===== config.mk =====
export PLATFORM = asap7
export DESIGN_NAME = feistel_round_ctrl_flat
export DESIGN_NICKNAME = d
export VERILOG_FILES = /design/src/rtl/feistel_round_ctrl_if.sv /design/src/rtl/feistel_round_ctrl.sv /design/src/flat_wrapper.sv
export SDC_FILE = /design/constraint.sdc
export NUM_CORES = 1
export LEC_CHECK = 0
export BUFFER_PORTS_ARGS = -buffer_cell BUFx2_ASAP7_75t_R
export CAP_MARGIN = 10
export CORE_ASPECT_RATIO = 0.7
export CORE_MARGIN = 0.75
export CORE_UTILIZATION = 25
export CORNER = BC
export CTS_CLUSTER_DIAMETER = 15
export DETAILED_ROUTE_END_ITERATION = 12
export PLACE_DENSITY_LB_ADDON = 0.1
export SYNTH_ARGS = -nofsm -noshare
export SYNTH_HDL_FRONTEND = slang
export SYNTH_SLANG_ARGS = --single-unit

===== constraint.sdc =====
# times in ps, capacitances in fF
create_clock -name clk -period 285 [get_ports clk]
set_clock_uncertainty 5 [all_clocks]
set_input_delay 85.5 -clock clk [delete_from_list [all_inputs] [get_ports clk]]
set_output_delay 85.5 -clock clk [all_outputs]
set_load 2 [all_outputs]

===== src/rtl/feistel_round_ctrl_if.sv =====
// Request, result and Feistel-datapath signals of feistel_round_ctrl.
// in_decrypt exists only when FEISTEL_CTRL_DECRYPT_EN is defined.
interface feistel_round_ctrl_if;
    logic        in_valid;
    logic        in_ready;
    logic [63:0] in_block;
    logic [47:0] in_seed;
`ifdef FEISTEL_CTRL_DECRYPT_EN
    logic        in_decrypt;
`endif
    logic [31:0] f_left;
    logic [31:0] f_right;
    logic [47:0] f_key;
    logic [31:0] f_left_out;
    logic [31:0] f_right_out;
    logic        out_valid;
    logic        out_ready;
    logic [63:0] out_block;
    logic        busy;

    // master: requester, consumer and the external Feistel function
    modport master (
        output in_valid, in_block, in_seed,
`ifdef FEISTEL_CTRL_DECRYPT_EN
        output in_decrypt,
`endif
        input  in_ready,
        input  f_left, f_right, f_key,
        output f_left_out, f_right_out,
        input  out_valid, out_block, busy,
        output out_ready
    );

    // slave: the round controller
    modport slave (
        input  in_valid, in_block, in_seed,
`ifdef FEISTEL_CTRL_DECRYPT_EN
        input  in_decrypt,
`endif
        output in_ready,
        output f_left, f_right, f_key,
        input  f_left_out, f_right_out,
        output out_valid, out_block, busy,
        input  out_ready
    );
endinterface


===== src/rtl/feistel_round_ctrl.sv =====
// Sequences NUM_ROUNDS passes of an external Feistel function with an LFSR key schedule.
// Optional macro FEISTEL_CTRL_DECRYPT_EN adds in_decrypt and the KEYFWD key pre-advance state.
module feistel_round_ctrl #(
    parameter int NUM_ROUNDS = 16
) (
    input  logic               clk,
    input  logic               rst_n,
    feistel_round_ctrl_if.slave bus
);

    localparam logic [1:0] S_IDLE   = 2'd0;
`ifdef FEISTEL_CTRL_DECRYPT_EN
    localparam logic [1:0] S_KEYFWD = 2'd1;
`endif
    localparam logic [1:0] S_ROUND  = 2'd2;
    localparam logic [1:0] S_DONE   = 2'd3;

    localparam logic [4:0]  LAST_RND = 5'(NUM_ROUNDS - 1);
    localparam logic [47:0] SEED_FIX = 48'h0000_0000_0001;

`ifdef FEISTEL_CTRL_DECRYPT_EN
    localparam logic [4:0]  LAST_FWD = 5'(NUM_ROUNDS - 2);
    localparam bit          HAS_FWD  = (NUM_ROUNDS > 1);
`endif

    logic [1:0]  state_q, state_d;
    logic [31:0] l_q, l_d;
    logic [31:0] r_q, r_d;
    logic [47:0] key_q, key_d;
    logic [4:0]  rnd_q, rnd_d;
`ifdef FEISTEL_CTRL_DECRYPT_EN
    logic        dec_q, dec_d;
`endif

    logic        in_ready;
    logic        out_valid;
    logic        in_round;
    logic        accept;
    logic [47:0] seed_eff;

    function automatic logic [47:0] lfsr_fwd(input logic [47:0] k);
        return {k[46:0], k[47] ^ k[46] ^ k[20] ^ k[19]};
    endfunction

`ifdef FEISTEL_CTRL_DECRYPT_EN
    // Exact inverse of lfsr_fwd: recovers the bit shifted out of the top.
    function automatic logic [47:0] lfsr_rev(input logic [47:0] k);
        return {k[0] ^ k[47] ^ k[21] ^ k[20], k[47:1]};
    endfunction
`endif

    assign in_ready  = (state_q == S_IDLE);
    assign out_valid = (state_q == S_DONE);
    assign in_round  = (state_q == S_ROUND);
    assign accept    = bus.in_valid & in_ready;
    // An all-zero LFSR would never leave zero, so substitute a fixed nonzero seed.
    assign seed_eff  = (bus.in_seed == '0) ? SEED_FIX : bus.in_seed;

    always_comb begin
        // NOTE: every next-state variable gets a hold default first, so no path infers a latch.
        state_d = state_q;
        l_d     = l_q;
        r_d     = r_q;
        key_d   = key_q;
        rnd_d   = rnd_q;
`ifdef FEISTEL_CTRL_DECRYPT_EN
        dec_d   = dec_q;
`endif
        case (state_q)
            S_IDLE: begin
                if (accept) begin
                    l_d     = bus.in_block[63:32];
                    r_d     = bus.in_block[31:0];
                    key_d   = seed_eff;
                    rnd_d   = '0;
                    state_d = S_ROUND;
`ifdef FEISTEL_CTRL_DECRYPT_EN
                    dec_d   = bus.in_decrypt;
                    if (bus.in_decrypt && HAS_FWD) begin
                        state_d = S_KEYFWD;
                    end
`endif
                end
            end
`ifdef FEISTEL_CTRL_DECRYPT_EN
            // Walk the key to the last round's value so decryption can step backwards.
            S_KEYFWD: begin
                key_d = lfsr_fwd(key_q);
                if (rnd_q == LAST_FWD) begin
                    rnd_d   = '0;
                    state_d = S_ROUND;
                end else begin
                    rnd_d = rnd_q + 5'd1;
                end
            end
`endif
            S_ROUND: begin
                l_d   = bus.f_left_out;
                r_d   = bus.f_right_out;
                rnd_d = rnd_q + 5'd1;
`ifdef FEISTEL_CTRL_DECRYPT_EN
                key_d = dec_q ? lfsr_rev(key_q) : lfsr_fwd(key_q);
`else
                key_d = lfsr_fwd(key_q);
`endif
                if (rnd_q == LAST_RND) begin
                    state_d = S_DONE;
                end
            end
            S_DONE: begin
                if (bus.out_ready) begin
                    state_d = S_IDLE;
                end
            end
            default: state_d = S_IDLE;
        endcase
    end

    // NOTE: sequential state uses non-blocking assignments so every register samples pre-edge values.
    always_ff @(posedge clk or negedge rst_n) begin
        if (!rst_n) begin
            state_q <= S_IDLE;
            l_q     <= '0;
            r_q     <= '0;
            key_q   <= '0;
            rnd_q   <= '0;
`ifdef FEISTEL_CTRL_DECRYPT_EN
            dec_q   <= 1'b0;
`endif
        end else begin
            state_q <= state_d;
            l_q     <= l_d;
            r_q     <= r_d;
            key_q   <= key_d;
            rnd_q   <= rnd_d;
`ifdef FEISTEL_CTRL_DECRYPT_EN
            dec_q   <= dec_d;
`endif
        end
    end

    assign bus.in_ready  = in_ready;
    assign bus.busy      = ~in_ready;
    assign bus.out_valid = out_valid;
    // Final swap: the result is presented as {R, L}.
    assign bus.out_block = out_valid ? {r_q, l_q} : 64'd0;
    assign bus.f_left    = in_round ? l_q   : 32'd0;
    assign bus.f_right   = in_round ? r_q   : 32'd0;
    assign bus.f_key     = in_round ? key_q : 48'd0;

endmodule


===== src/flat_wrapper.sv =====
// flat-port wrapper written by rule: the top's interface ports become plain ports
module feistel_round_ctrl_flat 
#(
    parameter int NUM_ROUNDS = 16
)
  (clk, rst_n, bus_in_valid, bus_in_block, bus_in_seed, bus_in_ready, bus_f_left, bus_f_right, bus_f_key, bus_f_left_out, bus_f_right_out, bus_out_valid, bus_out_block, bus_busy, bus_out_ready);
  feistel_round_ctrl_if bus_i ();
  input  logic clk;
  input  logic rst_n;
  input wire logic [$bits(bus_i.in_valid)-1:0] bus_in_valid;
  input wire logic [$bits(bus_i.in_block)-1:0] bus_in_block;
  input wire logic [$bits(bus_i.in_seed)-1:0] bus_in_seed;
  output wire logic [$bits(bus_i.in_ready)-1:0] bus_in_ready;
  output wire logic [$bits(bus_i.f_left)-1:0] bus_f_left;
  output wire logic [$bits(bus_i.f_right)-1:0] bus_f_right;
  output wire logic [$bits(bus_i.f_key)-1:0] bus_f_key;
  input wire logic [$bits(bus_i.f_left_out)-1:0] bus_f_left_out;
  input wire logic [$bits(bus_i.f_right_out)-1:0] bus_f_right_out;
  output wire logic [$bits(bus_i.out_valid)-1:0] bus_out_valid;
  output wire logic [$bits(bus_i.out_block)-1:0] bus_out_block;
  output wire logic [$bits(bus_i.busy)-1:0] bus_busy;
  input wire logic [$bits(bus_i.out_ready)-1:0] bus_out_ready;
  assign bus_i.in_valid = bus_in_valid;
  assign bus_i.in_block = bus_in_block;
  assign bus_i.in_seed = bus_in_seed;
  assign bus_in_ready = bus_i.in_ready;
  assign bus_f_left = bus_i.f_left;
  assign bus_f_right = bus_i.f_right;
  assign bus_f_key = bus_i.f_key;
  assign bus_i.f_left_out = bus_f_left_out;
  assign bus_i.f_right_out = bus_f_right_out;
  assign bus_out_valid = bus_i.out_valid;
  assign bus_out_block = bus_i.out_block;
  assign bus_busy = bus_i.busy;
  assign bus_i.out_ready = bus_out_ready;
  feistel_round_ctrl #(.NUM_ROUNDS(NUM_ROUNDS)) u_core (.clk(clk), .rst_n(rst_n), .bus(bus_i));
endmodule

==> run metrics, run 1 <==
CP max FO 18; status finished, violations left; number of synthesized register bits between 100 and 150; Finished Layout Cells roughly 1.5k; pwr dens a little over 40000 nW/um2; Worst setup EP type primary output; most frequent cells in the layout 251 x BUFx2, 140 x BUFx3, 119 x DFFASRHQNx1, 119 x TIEHIx1, 112 x NAND2x1; Residual DRC 0; Final Util a little under two fifths; cell count of the worst reg-to-reg path 6; Final min period 306 ps; RSZ-0062 raised after global routing true; yosys warns 1; Layout Nets 1508; Initial Util between 20% and 30%; GR Overflow Total 0; crit path kind reg -> out; Mapped Avg Cell Area 0.134 um2; Hold Crit Class in -> async; Yosys cell types 28; die area 499 um2; number of global-route vias before repair 8750; WP data required a little under 200 ps; total inserted antenna cells 0; fin crit share 107%; TritonCTS Sinks 119; drt total wl 3440 um; Placed Cells 1382; CTS tree done; Synth Cell Area approximately 110 um2; Post-synth top flop DFFASRHQNx1; core area 429 um2; peak supply drop 7.95 mV; Synth area leader DFFASRHQNx1; DR vias 9553; Critical Path AT 215 ps; Clock Latency Late Sink 59 ps; reg2reg end u_core.l_q[28]; final-report max-slew violation count 0; slew margin rel. 41.7%; multi-input gate area in the final layout 57.8 um2; GRT Util Overall about 7.9%; I/O Buffers 358; top cells by area, synth DFFASRHQNx1 42%, NOR2x1 14%, NAND2x1 9.0%, AOI21x1 7.3%, OA211x2 6.9%; drt pass-1 iters 3; Achievable Freq 3270 MHz; area delta synth->final 51.6%; Worst R2R Start u_core.state_q[1]; FF-to-FF setup slack 45 ps; FP Rows 64; Worst-path clk slew 9 ps; Final Hold Viols 0; Worst-Margin Slew 186 ps; share of the synthesized area in the top cell type about two fifths; Reg area 45.1 um2; first-pass GRT wire length 4920 um; Root Buffer BUFx8; per-cell routed wire length 2.34 um; Fillers 2232; Leak slightly below 100 nW; Worst Setup Slack, final -20.5 ps; largest net degree at the start of global routing 90; Detailed Place HPWL 2520 um; failing checks negative setup slack; DR iter-0 viols around 230; Critical Path Source Type flop; io pins 359; Finish-stage setup viols 176; ANT nets after route 0; Post-CTS Hold Fix Bufs 0; Syn Inst Count 810; RePlAce Congestion 0.559; Max H-tree Level 4; most common cell after layout, fill and taps aside BUFx2; fraction of layout cells with a size suffix above 1 49.9%; Max Cap Viol 0; Die Span Y roughly 19 um; cts bufs inserted 17; Max clock buf depth 2; ys async rst share 100%; post-synthesis sequential area ratio a little over two fifths; post-DR vias/cell 6.50; die span in x roughly 26 um
==> repair_timing <==
item / CTS / global route
endpoints found under the setup margin: 177 / 177
gates resized for setup: 94 / 164
pin swaps: 1 / 3
setup buffers: 7 / 33
cloned: 7 / 8
==> state kept, by name, summed over array words and instances, names as in the netlist <==
register,flops
u_core.key_q,48
u_core.l_q,32
u_core.r_q,32
u_core.rnd_q,5
u_core.state_q,2
==> per-stage QoR <==
stage	power (mW)	hold WS [ps]	setup slack, ps	cell area, um2	TNS, ps
2_1_floorplan	4.05	33.0	32.5	114	0
3_3_place_gp	4.92	33.9	27.4	142	0
3_5_place_dp	4.91	34.4	24.0	142	0
4_1_cts	6.17	28.3	-19.2	154	-2254
5_1_grt	6.96	28.8	-27.4	164	-4073
6_report	6.71	31.4	-20.5	164	-2497
==> cells in the mapped netlist, types with 2 or more instances <==
master and number:
OA21x2 50, BUFx2 43, BUFx3 13, OR3x1 2
OR5x1 4, OR2x2 2, NAND2x1 112, OAI21x1 3
XOR2x2 2, BUFx4f 2, NOR2x1 168, OA211x2 64
INVx1 70, AOI21x1 68, AND2x2 2, BUFx6f 7
OAI22x1 2, DFFASRHQNx1 119, OR4x1 12, AO21x1 48
NOR2x2 10
==> kinds of logic (layout without fill, tap and decap cells) <==
kind of cell              after synthesis  in the layout  synth area share [%]
other                                   1            119                0.0403
buffers and inverters                 137            549                  8.22
and+or+nand+nor                       314            315                  26.2
AOI/OAI and AO/OA                     236            236                  23.5
DFF                                   119            119                  41.6
xor gates and xnor gates                3              3                 0.444
==> area by class of cell <==
cell class                 instances  area share [%]
inverter                          71            1.90
sequential                       119            27.4
tap                              128            2.27
multi-input combinational        554            35.2
timing repair buffer             446            25.6
clock buffer                      27            4.21
tie                              119            3.17
clock inverter                     5           0.231
==> worst max-delay path, stage by stage (launching register included) <==
cell and delay, ps:
DFFASRHQNx1 45, INVx2 10, NAND2x2 15, BUFx3 20
BUFx16f 18, NOR2x2 14, BUFx3 16
==> how the worst max path moves through the flow <==
stage                                   end               from  slack, ps
after floorplan               bus_f_left[0]  u_core.state_q[0]         32
after global placement        bus_f_left[4]  u_core.state_q[0]         27
after detailed placement      bus_f_left[1]  u_core.state_q[0]         24
after CTS                     bus_f_left[1]  u_core.state_q[0]        -19
after global routing      bus_out_block[56]  u_core.state_q[0]        -27
final                        bus_f_left[12]  u_core.state_q[1]        -21
==> layer usage <==
layer,GRT usage [%],vias up,routed length [um]
M7,0,-,0
M6,0,0,0
M5,3.49,0,228
M4,3.33,265,258
M3,13.6,527,1480
M2,18.9,5197,1470
M1,-,3564,-
==> where the power goes <==
| part | internal (mW) | total, mW | switching (mW) |
|---|---|---|---|
| Combinational | 2.20 | 4.03 | 1.83 |
| Sequential | 1.18 | 1.68 | 0.496 |
| Clock | 0.688 | 1.00 | 0.316 |
| Total | 4.07 | 6.71 | 2.64 |
Power figures use the tool's default switching activity.
==> run 2, diff against run 1 <==
--- a/config.mk
+++ b/config.mk
@@ -5,14 +5,15 @@
 export SDC_FILE = /design/constraint.sdc
 export NUM_CORES = 1
 export LEC_CHECK = 0
-export BUFFER_PORTS_ARGS = -buffer_cell BUFx2_ASAP7_75t_R
 export CAP_MARGIN = 10
 export CORE_ASPECT_RATIO = 0.7
 export CORE_MARGIN = 0.75
 export CORE_UTILIZATION = 25
 export CORNER = BC
 export CTS_CLUSTER_DIAMETER = 15
+export CTS_CLUSTER_SIZE = 10
 export DETAILED_ROUTE_END_ITERATION = 12
+export DONT_BUFFER_PORTS = 1
 export PLACE_DENSITY_LB_ADDON = 0.1
 export SYNTH_ARGS = -nofsm -noshare
 export SYNTH_HDL_FRONTEND = slang
==> run 2 against run 1 <==
Net effect:
- routed wire length fell by 7.5%
- register-to-register slack gained 5 ps
- sequential share of layout area is 5.3 points higher
- cell count shrank 25%
- via count shrank 16%
- hold slack got worse by 20 ps
- the flow still finishes with violations (negative setup slack)
- sequential cell count unchanged
==> run metrics, run 2 (synthesized netlist as in run 1, its figures left out) <==
Worst-path clk slew 12 ps; core area about 430 um2; Final Util 32.1%; FF-to-FF setup slack 50 ps; area delta synth->final 27.1%; fin crit share 103%; Critical Path Source Type flop; most common cell after layout, fill and taps aside NOR2x2; peak supply drop 11.4 mV; Design Area, Final 138 um2; Max clock buf depth 2; Initial Util 25.3%; slew margin rel. 37.7%; cell count of the worst reg-to-reg path 10; number of global-route vias before repair 7361; Critical Path End bus_out_block[0]; largest net degree at the start of global routing 117; Clock Latency Late Sink 61 ps; RePlAce Congestion 0.565; CTS tree done; fraction of layout cells with a size suffix above 1 37.8%; Finish-stage setup viols about 140; Largest regs u_core.key_q x48, u_core.l_q x32, u_core.r_q x32; Leak 78.3 nW; GR Overflow Total 0; Slowest-stage cell, CP DFFASRHQNx1; worst setup path startpoint u_core.state_q[1]; die area 499 um2; die span in x roughly 26 um; GRT Util Overall 7.33%; max reg flops between 40 and 50; Final Hold Viols 0; io pins 359; TritonCTS Sinks 119; FP Rows 64; Root Buffer BUFx8; ANT nets after route 0; Max H-tree Level 4; pwr dens around 44000 nW/um2; Critical Path Max Stage Delay about 50 ps; drt total wl 3180 um; Critical Path AT about 200 ps; dpl cell area approximately 120 um2; Final min period between 200 and 300 ps; most frequent cells in the layout 132 x NOR2x2, 119 x DFFASRHQNx1, 119 x TIEHIx1, 112 x NAND2x1, 69 x INVx1; Worst Setup Slack, final -7.76 ps; drt pass-1 iters 4; per-cell routed wire length roughly 2.9 um; Die Span Y 18.9 um; I/O Buffers 0; crit path kind reg -> out; CP max FO 17; Detailed Place HPWL between 2000 and 2500 um; first-pass GRT wire length 4510 um; Worst setup EP type primary output; crit-path cells BUFx3 > OR2x6 > BUFx16f > NOR2x2 > BUFx3; Achievable Freq 3420 MHz; critical path's most frequent cell BUFx3; WP data required 195 ps; cts bufs inserted 17; post-DR vias/cell 7.25; RSZ-0062 raised after global routing true; Biggest register u_core.key_q; final-report max-slew violation count 0; Residual DRC 0; failing checks negative setup slack; reg2reg end u_core.r_q[4]; Hold Crit Class in -> async; Max Cap Viol 0; total inserted antenna cells 0; status finished, violations left; DR iter-0 viols 153; Worst R2R Start u_core.state_q[1]; Layout Nets 1141; DR vias 7987; Worst-Margin Slew about 200 ps
## run 2: worst max-delay path, delay by kind of cell, from the launching register on
family | cells | cell delay (ps)
buffers and inverters | 3 | 51
flip-flops | 1 | 49
AND/OR/NAND/NOR | 2 | 32
## run 2: repair_timing
| item | 4_1_cts | 5_1_grt |
|---|---|---|
| setup endpoints to repair | 172 | 164 |
| pin swaps | 4 | 1 |
| setup buffers | 14 | 21 |
| gates cloned | 7 | 8 |
| hold endpoints to repair | 4 | 0 |
| hold buffers | 1 | 0 |
| gates resized for setup | 79 | 106 |
## run 2: worst min path at each step
| stage | cells past startpoint | to | from |
|---|---|---|---|
| after floorplan | 1 | u_core.rnd_q[4] | u_core.rnd_q[4] |
| after global placement | 1 | u_core.rnd_q[4] | u_core.rnd_q[4] |
| after detailed placement | 1 | u_core.rnd_q[4] | u_core.rnd_q[4] |
| after CTS | 0 | u_core.key_q[28] | rst_n |
| after global routing | 0 | u_core.key_q[28] | rst_n |
| final | 0 | u_core.key_q[28] | rst_n |
## run 2: per-stage QoR
stage | setup TNS (ps) | total power [mW] | setup slack [ps] | hold slack (ps) | std cells
after floorplan | 0 | 4.05 | 32.5 | 33.0 | 928
after global placement | 0 | 4.35 | 33.1 | 34.6 | 1020
after detailed placement | 0 | 4.34 | 25.5 | 34.6 | 1020
after CTS | -369 | 5.66 | -9.65 | 4.49 | 1074
after global routing | -1747 | 6.28 | -15.6 | 10.2 | 1102
final | -515 | 6.04 | -7.76 | 11.6 | 1102
## run 2: final cells by class
| class | count | area [um2] |
|---|---|---|
| fill | 2071 | 291 |
| clock buffer | 22 | 5.93 |
| multi-input combinational | 553 | 61.5 |
| inverter | 71 | 3.13 |
| tie | 119 | 5.21 |
| clock inverter | 10 | 0.846 |
| timing repair buffer | 80 | 12.3 |
| sequential | 119 | 45.1 |
| tap | 128 | 3.73 |
## run 2: power breakdown
part,internal (mW),leakage [nW],switching [mW]
Clock,0.607,6.50,0.339
Sequential,1.18,14.1,0.565
Combinational,1.64,57.7,1.72
Total,3.42,78.3,2.62
## run 2: layer usage
layer  up-vias  part of all wire (%)  GRT usage, %  routed length (um)
M7           -                     0             0                   0
M3         501                    41          12.0                1320
M5           0                   9.1          4.19                 291
M1        2829                     -             -                   -
M2        4392                    41          16.9                1310
M6           0                     0             0                   0
M4         265                   8.3          3.47                 263
==> run 3, diff against run 2 <==
--- a/config.mk
+++ b/config.mk
@@ -5,7 +5,8 @@
 export SDC_FILE = /design/constraint.sdc
 export NUM_CORES = 1
 export LEC_CHECK = 0
-export CAP_MARGIN = 10
+export ABC_AREA = 1
+export CAP_MARGIN = 20
 export CORE_ASPECT_RATIO = 0.7
 export CORE_MARGIN = 0.75
 export CORE_UTILIZATION = 25
==> run 3 against run 2 <==
Net effect:
- power up 4.1%
- critical endpoint is now bus_f_key[25]
- sequential cell count unchanged
- clock power down 1%
- utilization down 0.97 points
- largest power group unchanged
- non-clock buffer count up 11
- the run still ends with negative setup slack unresolved
- critical path type unchanged
- global-route usage down 0.16 points
==> run metrics, run 3 <==
Hold Crit Class in -> async; Layout Nets 1252; area delta synth->final 22.3%; RePlAce Congestion 0.546; GR Overflow Total 0; Fin Hold WS 6.31 ps; drt total wl ~3300 um; Clock Latency Late Sink 60 ps; Final Hold Viols 0; Die Span Y 19.6 um; RSZ-0062 raised after global routing true; fraction of layout cells with a size suffix above 1 between 30% and 40%; Synth area leader DFFASRHQNx1; final-report max-slew violation count 0; crit path kind reg -> out; share of the synthesized area in the top cell type between 30% and 40%; critical path's most frequent cell BUFx12f; ys async rst share 100%; Buf+Inv Stages, Crit Path 5; number of synthesized register bits 119; GRT Util Overall 7.16%; first-pass GRT wire length 4700 um; yosys warns 1; fin crit share 105%; most frequent cells in the layout 190 x AO21x1, 159 x NOR2x1, 119 x DFFASRHQNx1, 119 x TIEHIx1, 103 x NOR2x2; largest net degree at the start of global routing 118; pwr dens approximately 44000 nW/um2; Max H-tree Level 4; Residual DRC 0; I/O Buffers 0; post-synthesis sequential area ratio around two fifths; die area approximately 540 um2; DR vias approximately 8.4k; Worst-Margin Slew 187 ps; core area ~460 um2; top cells by area, synth DFFASRHQNx1 39%, NOR2x1 15%, AO21x1 14%, NOR2x2 7.8%, AND2x2 5.0%; slew margin rel. 41.4%; per-cell routed wire length 2.66 um; Slowest-stage cell, CP DFFASRHQNx1; Design Area, Final 143 um2; TritonCTS Sinks roughly 120; Mapped Avg Cell Area ~0.13 um2; Final min period ~300 ps; cts bufs inserted 17; Critical Path Source Type flop; FP Rows 66; CTS tree done; Synth Cell Area 117 um2; Worst Setup Slack, final -13.2 ps; Finish-stage setup viols 115; Post-synth top flop DFFASRHQNx1; Leak just under 80 nW; post-DR vias/cell 6.72; failing checks negative setup slack; number of global-route vias before repair 7886; Root Buffer BUFx8; drt pass-1 iters 4; Worst setup EP type primary output; DR iter-0 viols 240; Biggest register u_core.key_q; Synth top cells by count 196 x NOR2x1, 190 x AO21x1, 119 x DFFASRHQNx1, 72 x INVx1, 67 x AND2x2; kind of cell adding the most delay to the critical path buffers and inverters; total inserted antenna cells 0; peak supply drop 10.5 mV; Largest regs u_core.key_q x48, u_core.l_q x32, u_core.r_q x32; most frequent cell after synthesis NOR2x1; reg2reg end u_core.l_q[24]; dpl cell area ~120 um2; CP max FO 6; crit-path cells INVx2 > NAND2x2 > BUFx6f > BUFx12f > BUFx12f > BUFx12f > NOR2x2; Syn Inst Count 912; Yosys cell types 24; max reg flops 48; Worst-path clk slew 11 ps; Detailed Place HPWL 2330 um; ANT nets after route 0; cell count of the worst reg-to-reg path 7; Critical Path Max Stage Delay 45 ps; Max Cap Viol 0; die span in x 27.4 um; WP data required 195 ps; status finished, violations left; FF-to-FF setup slack 39 ps; Pwr Total 6.29 mW; Achievable Freq 3350 MHz; worst setup path startpoint u_core.state_q[1]; io pins 359; Initial Util between 20% and 30%; most common cell after layout, fill and taps aside AO21x1; Worst R2R Start u_core.state_q[1]; Max clock buf depth 2; Critical Path AT 208 ps
## run 3: cell count changes in the layout (fill, tap and decap cells not counted), sizes merged, moves of 8 or more
cell   previous run  this run
AOI21            68         1
NOR2            178       262
AND3              1        65
OA21             50         2
OR4              12         0
BUF             102       110
AND2              2        67
NAND2           113        16
OA211            64         0
AO21             48       230
## run 3: cells by family after synthesis
group,count (synthesis),synth area share (%)
and+or+nand+nor,408,33.7
DFF,119,38.5
other,1,0.0374
buffers and inverters,144,9.01
AOI/OAI and AO/OA,237,18.4
xor gates and xnor gates,3,0.411
## run 3: worst register-to-register path, stage by stage (launching register included)
cell and delay, ps:
DFFASRHQNx1 45, INVx2 12, BUFx3 14, BUFx3 12, BUFx3 50, AND3x1 64
AO21x1 14, AO21x1 14
## run 3: layer usage
layer  global-route usage [%]  vias up  routed length (um)
M7                          0        -                   0
M6                          0        0                   0
M5                       3.70        0                 272
M4                       4.27      265                 327
M3                       12.7      530                1430
M2                       14.9     4504                1290
M1                          -     3110                   -
## run 3: worst max-delay path by stage
| stage | to | depth (start not counted) |
|---|---|---|
| 3_5_place_dp | bus_f_left[31] | 4 |
| 4_1_cts | bus_f_key[23] | 7 |
| 5_1_grt | bus_out_block[5] | 4 |
| 6_report | bus_f_key[25] | 7 |
| 2_1_floorplan | bus_f_left[11] | 7 |
| 3_3_place_gp | bus_f_left[31] | 4 |
## run 3: power breakdown
group	total (mW)	leakage (nW)	internal [mW]	switching, mW
Sequential	1.60	13.8	1.13	0.463
Clock	0.937	6.46	0.585	0.352
Combinational	3.76	59.3	1.89	1.86
Total	6.29	79.5	3.61	2.68
## run 3: timing repair
action / CTS / global route
gates cloned: 8 / 8
endpoints found under the hold margin: 3 / 0
pin swaps: 2 / 5
resized for setup: 47 / 83
endpoints found under the setup margin: 163 / 166
setup buffers: 20 / 28
hold buffers: 1 / 0
## run 3: cell type report
| type | count | area, um2 |
|---|---|---|
| clock buffers | 19 | 5.55 |
| clock inverters | 13 | 1.39 |
| fillers | 2235 | 317 |
| inverters | 73 | 3.21 |
| multi-input cells | 651 | 64.5 |
| flip-flops and latches | 119 | 45.1 |
| well taps | 166 | 4.84 |
| tie cells | 119 | 5.21 |
| repair buffers | 91 | 13.4 |
## run 3: per-stage QoR
stage | util [%] | worst slack, ps | cells | setup TNS [ps]
3_5_place_dp | 26.9 | 32.1 | 1156 | 0
6_report | 31.1 | -13.2 | 1251 | -676
5_1_grt | 31.1 | -24.0 | 1251 | -2175
2_1_floorplan | - | 34.7 | 1030 | 0
3_3_place_gp | 26.9 | 33.8 | 1156 | 0
4_1_cts | 29.5 | -14.5 | 1216 | -1554
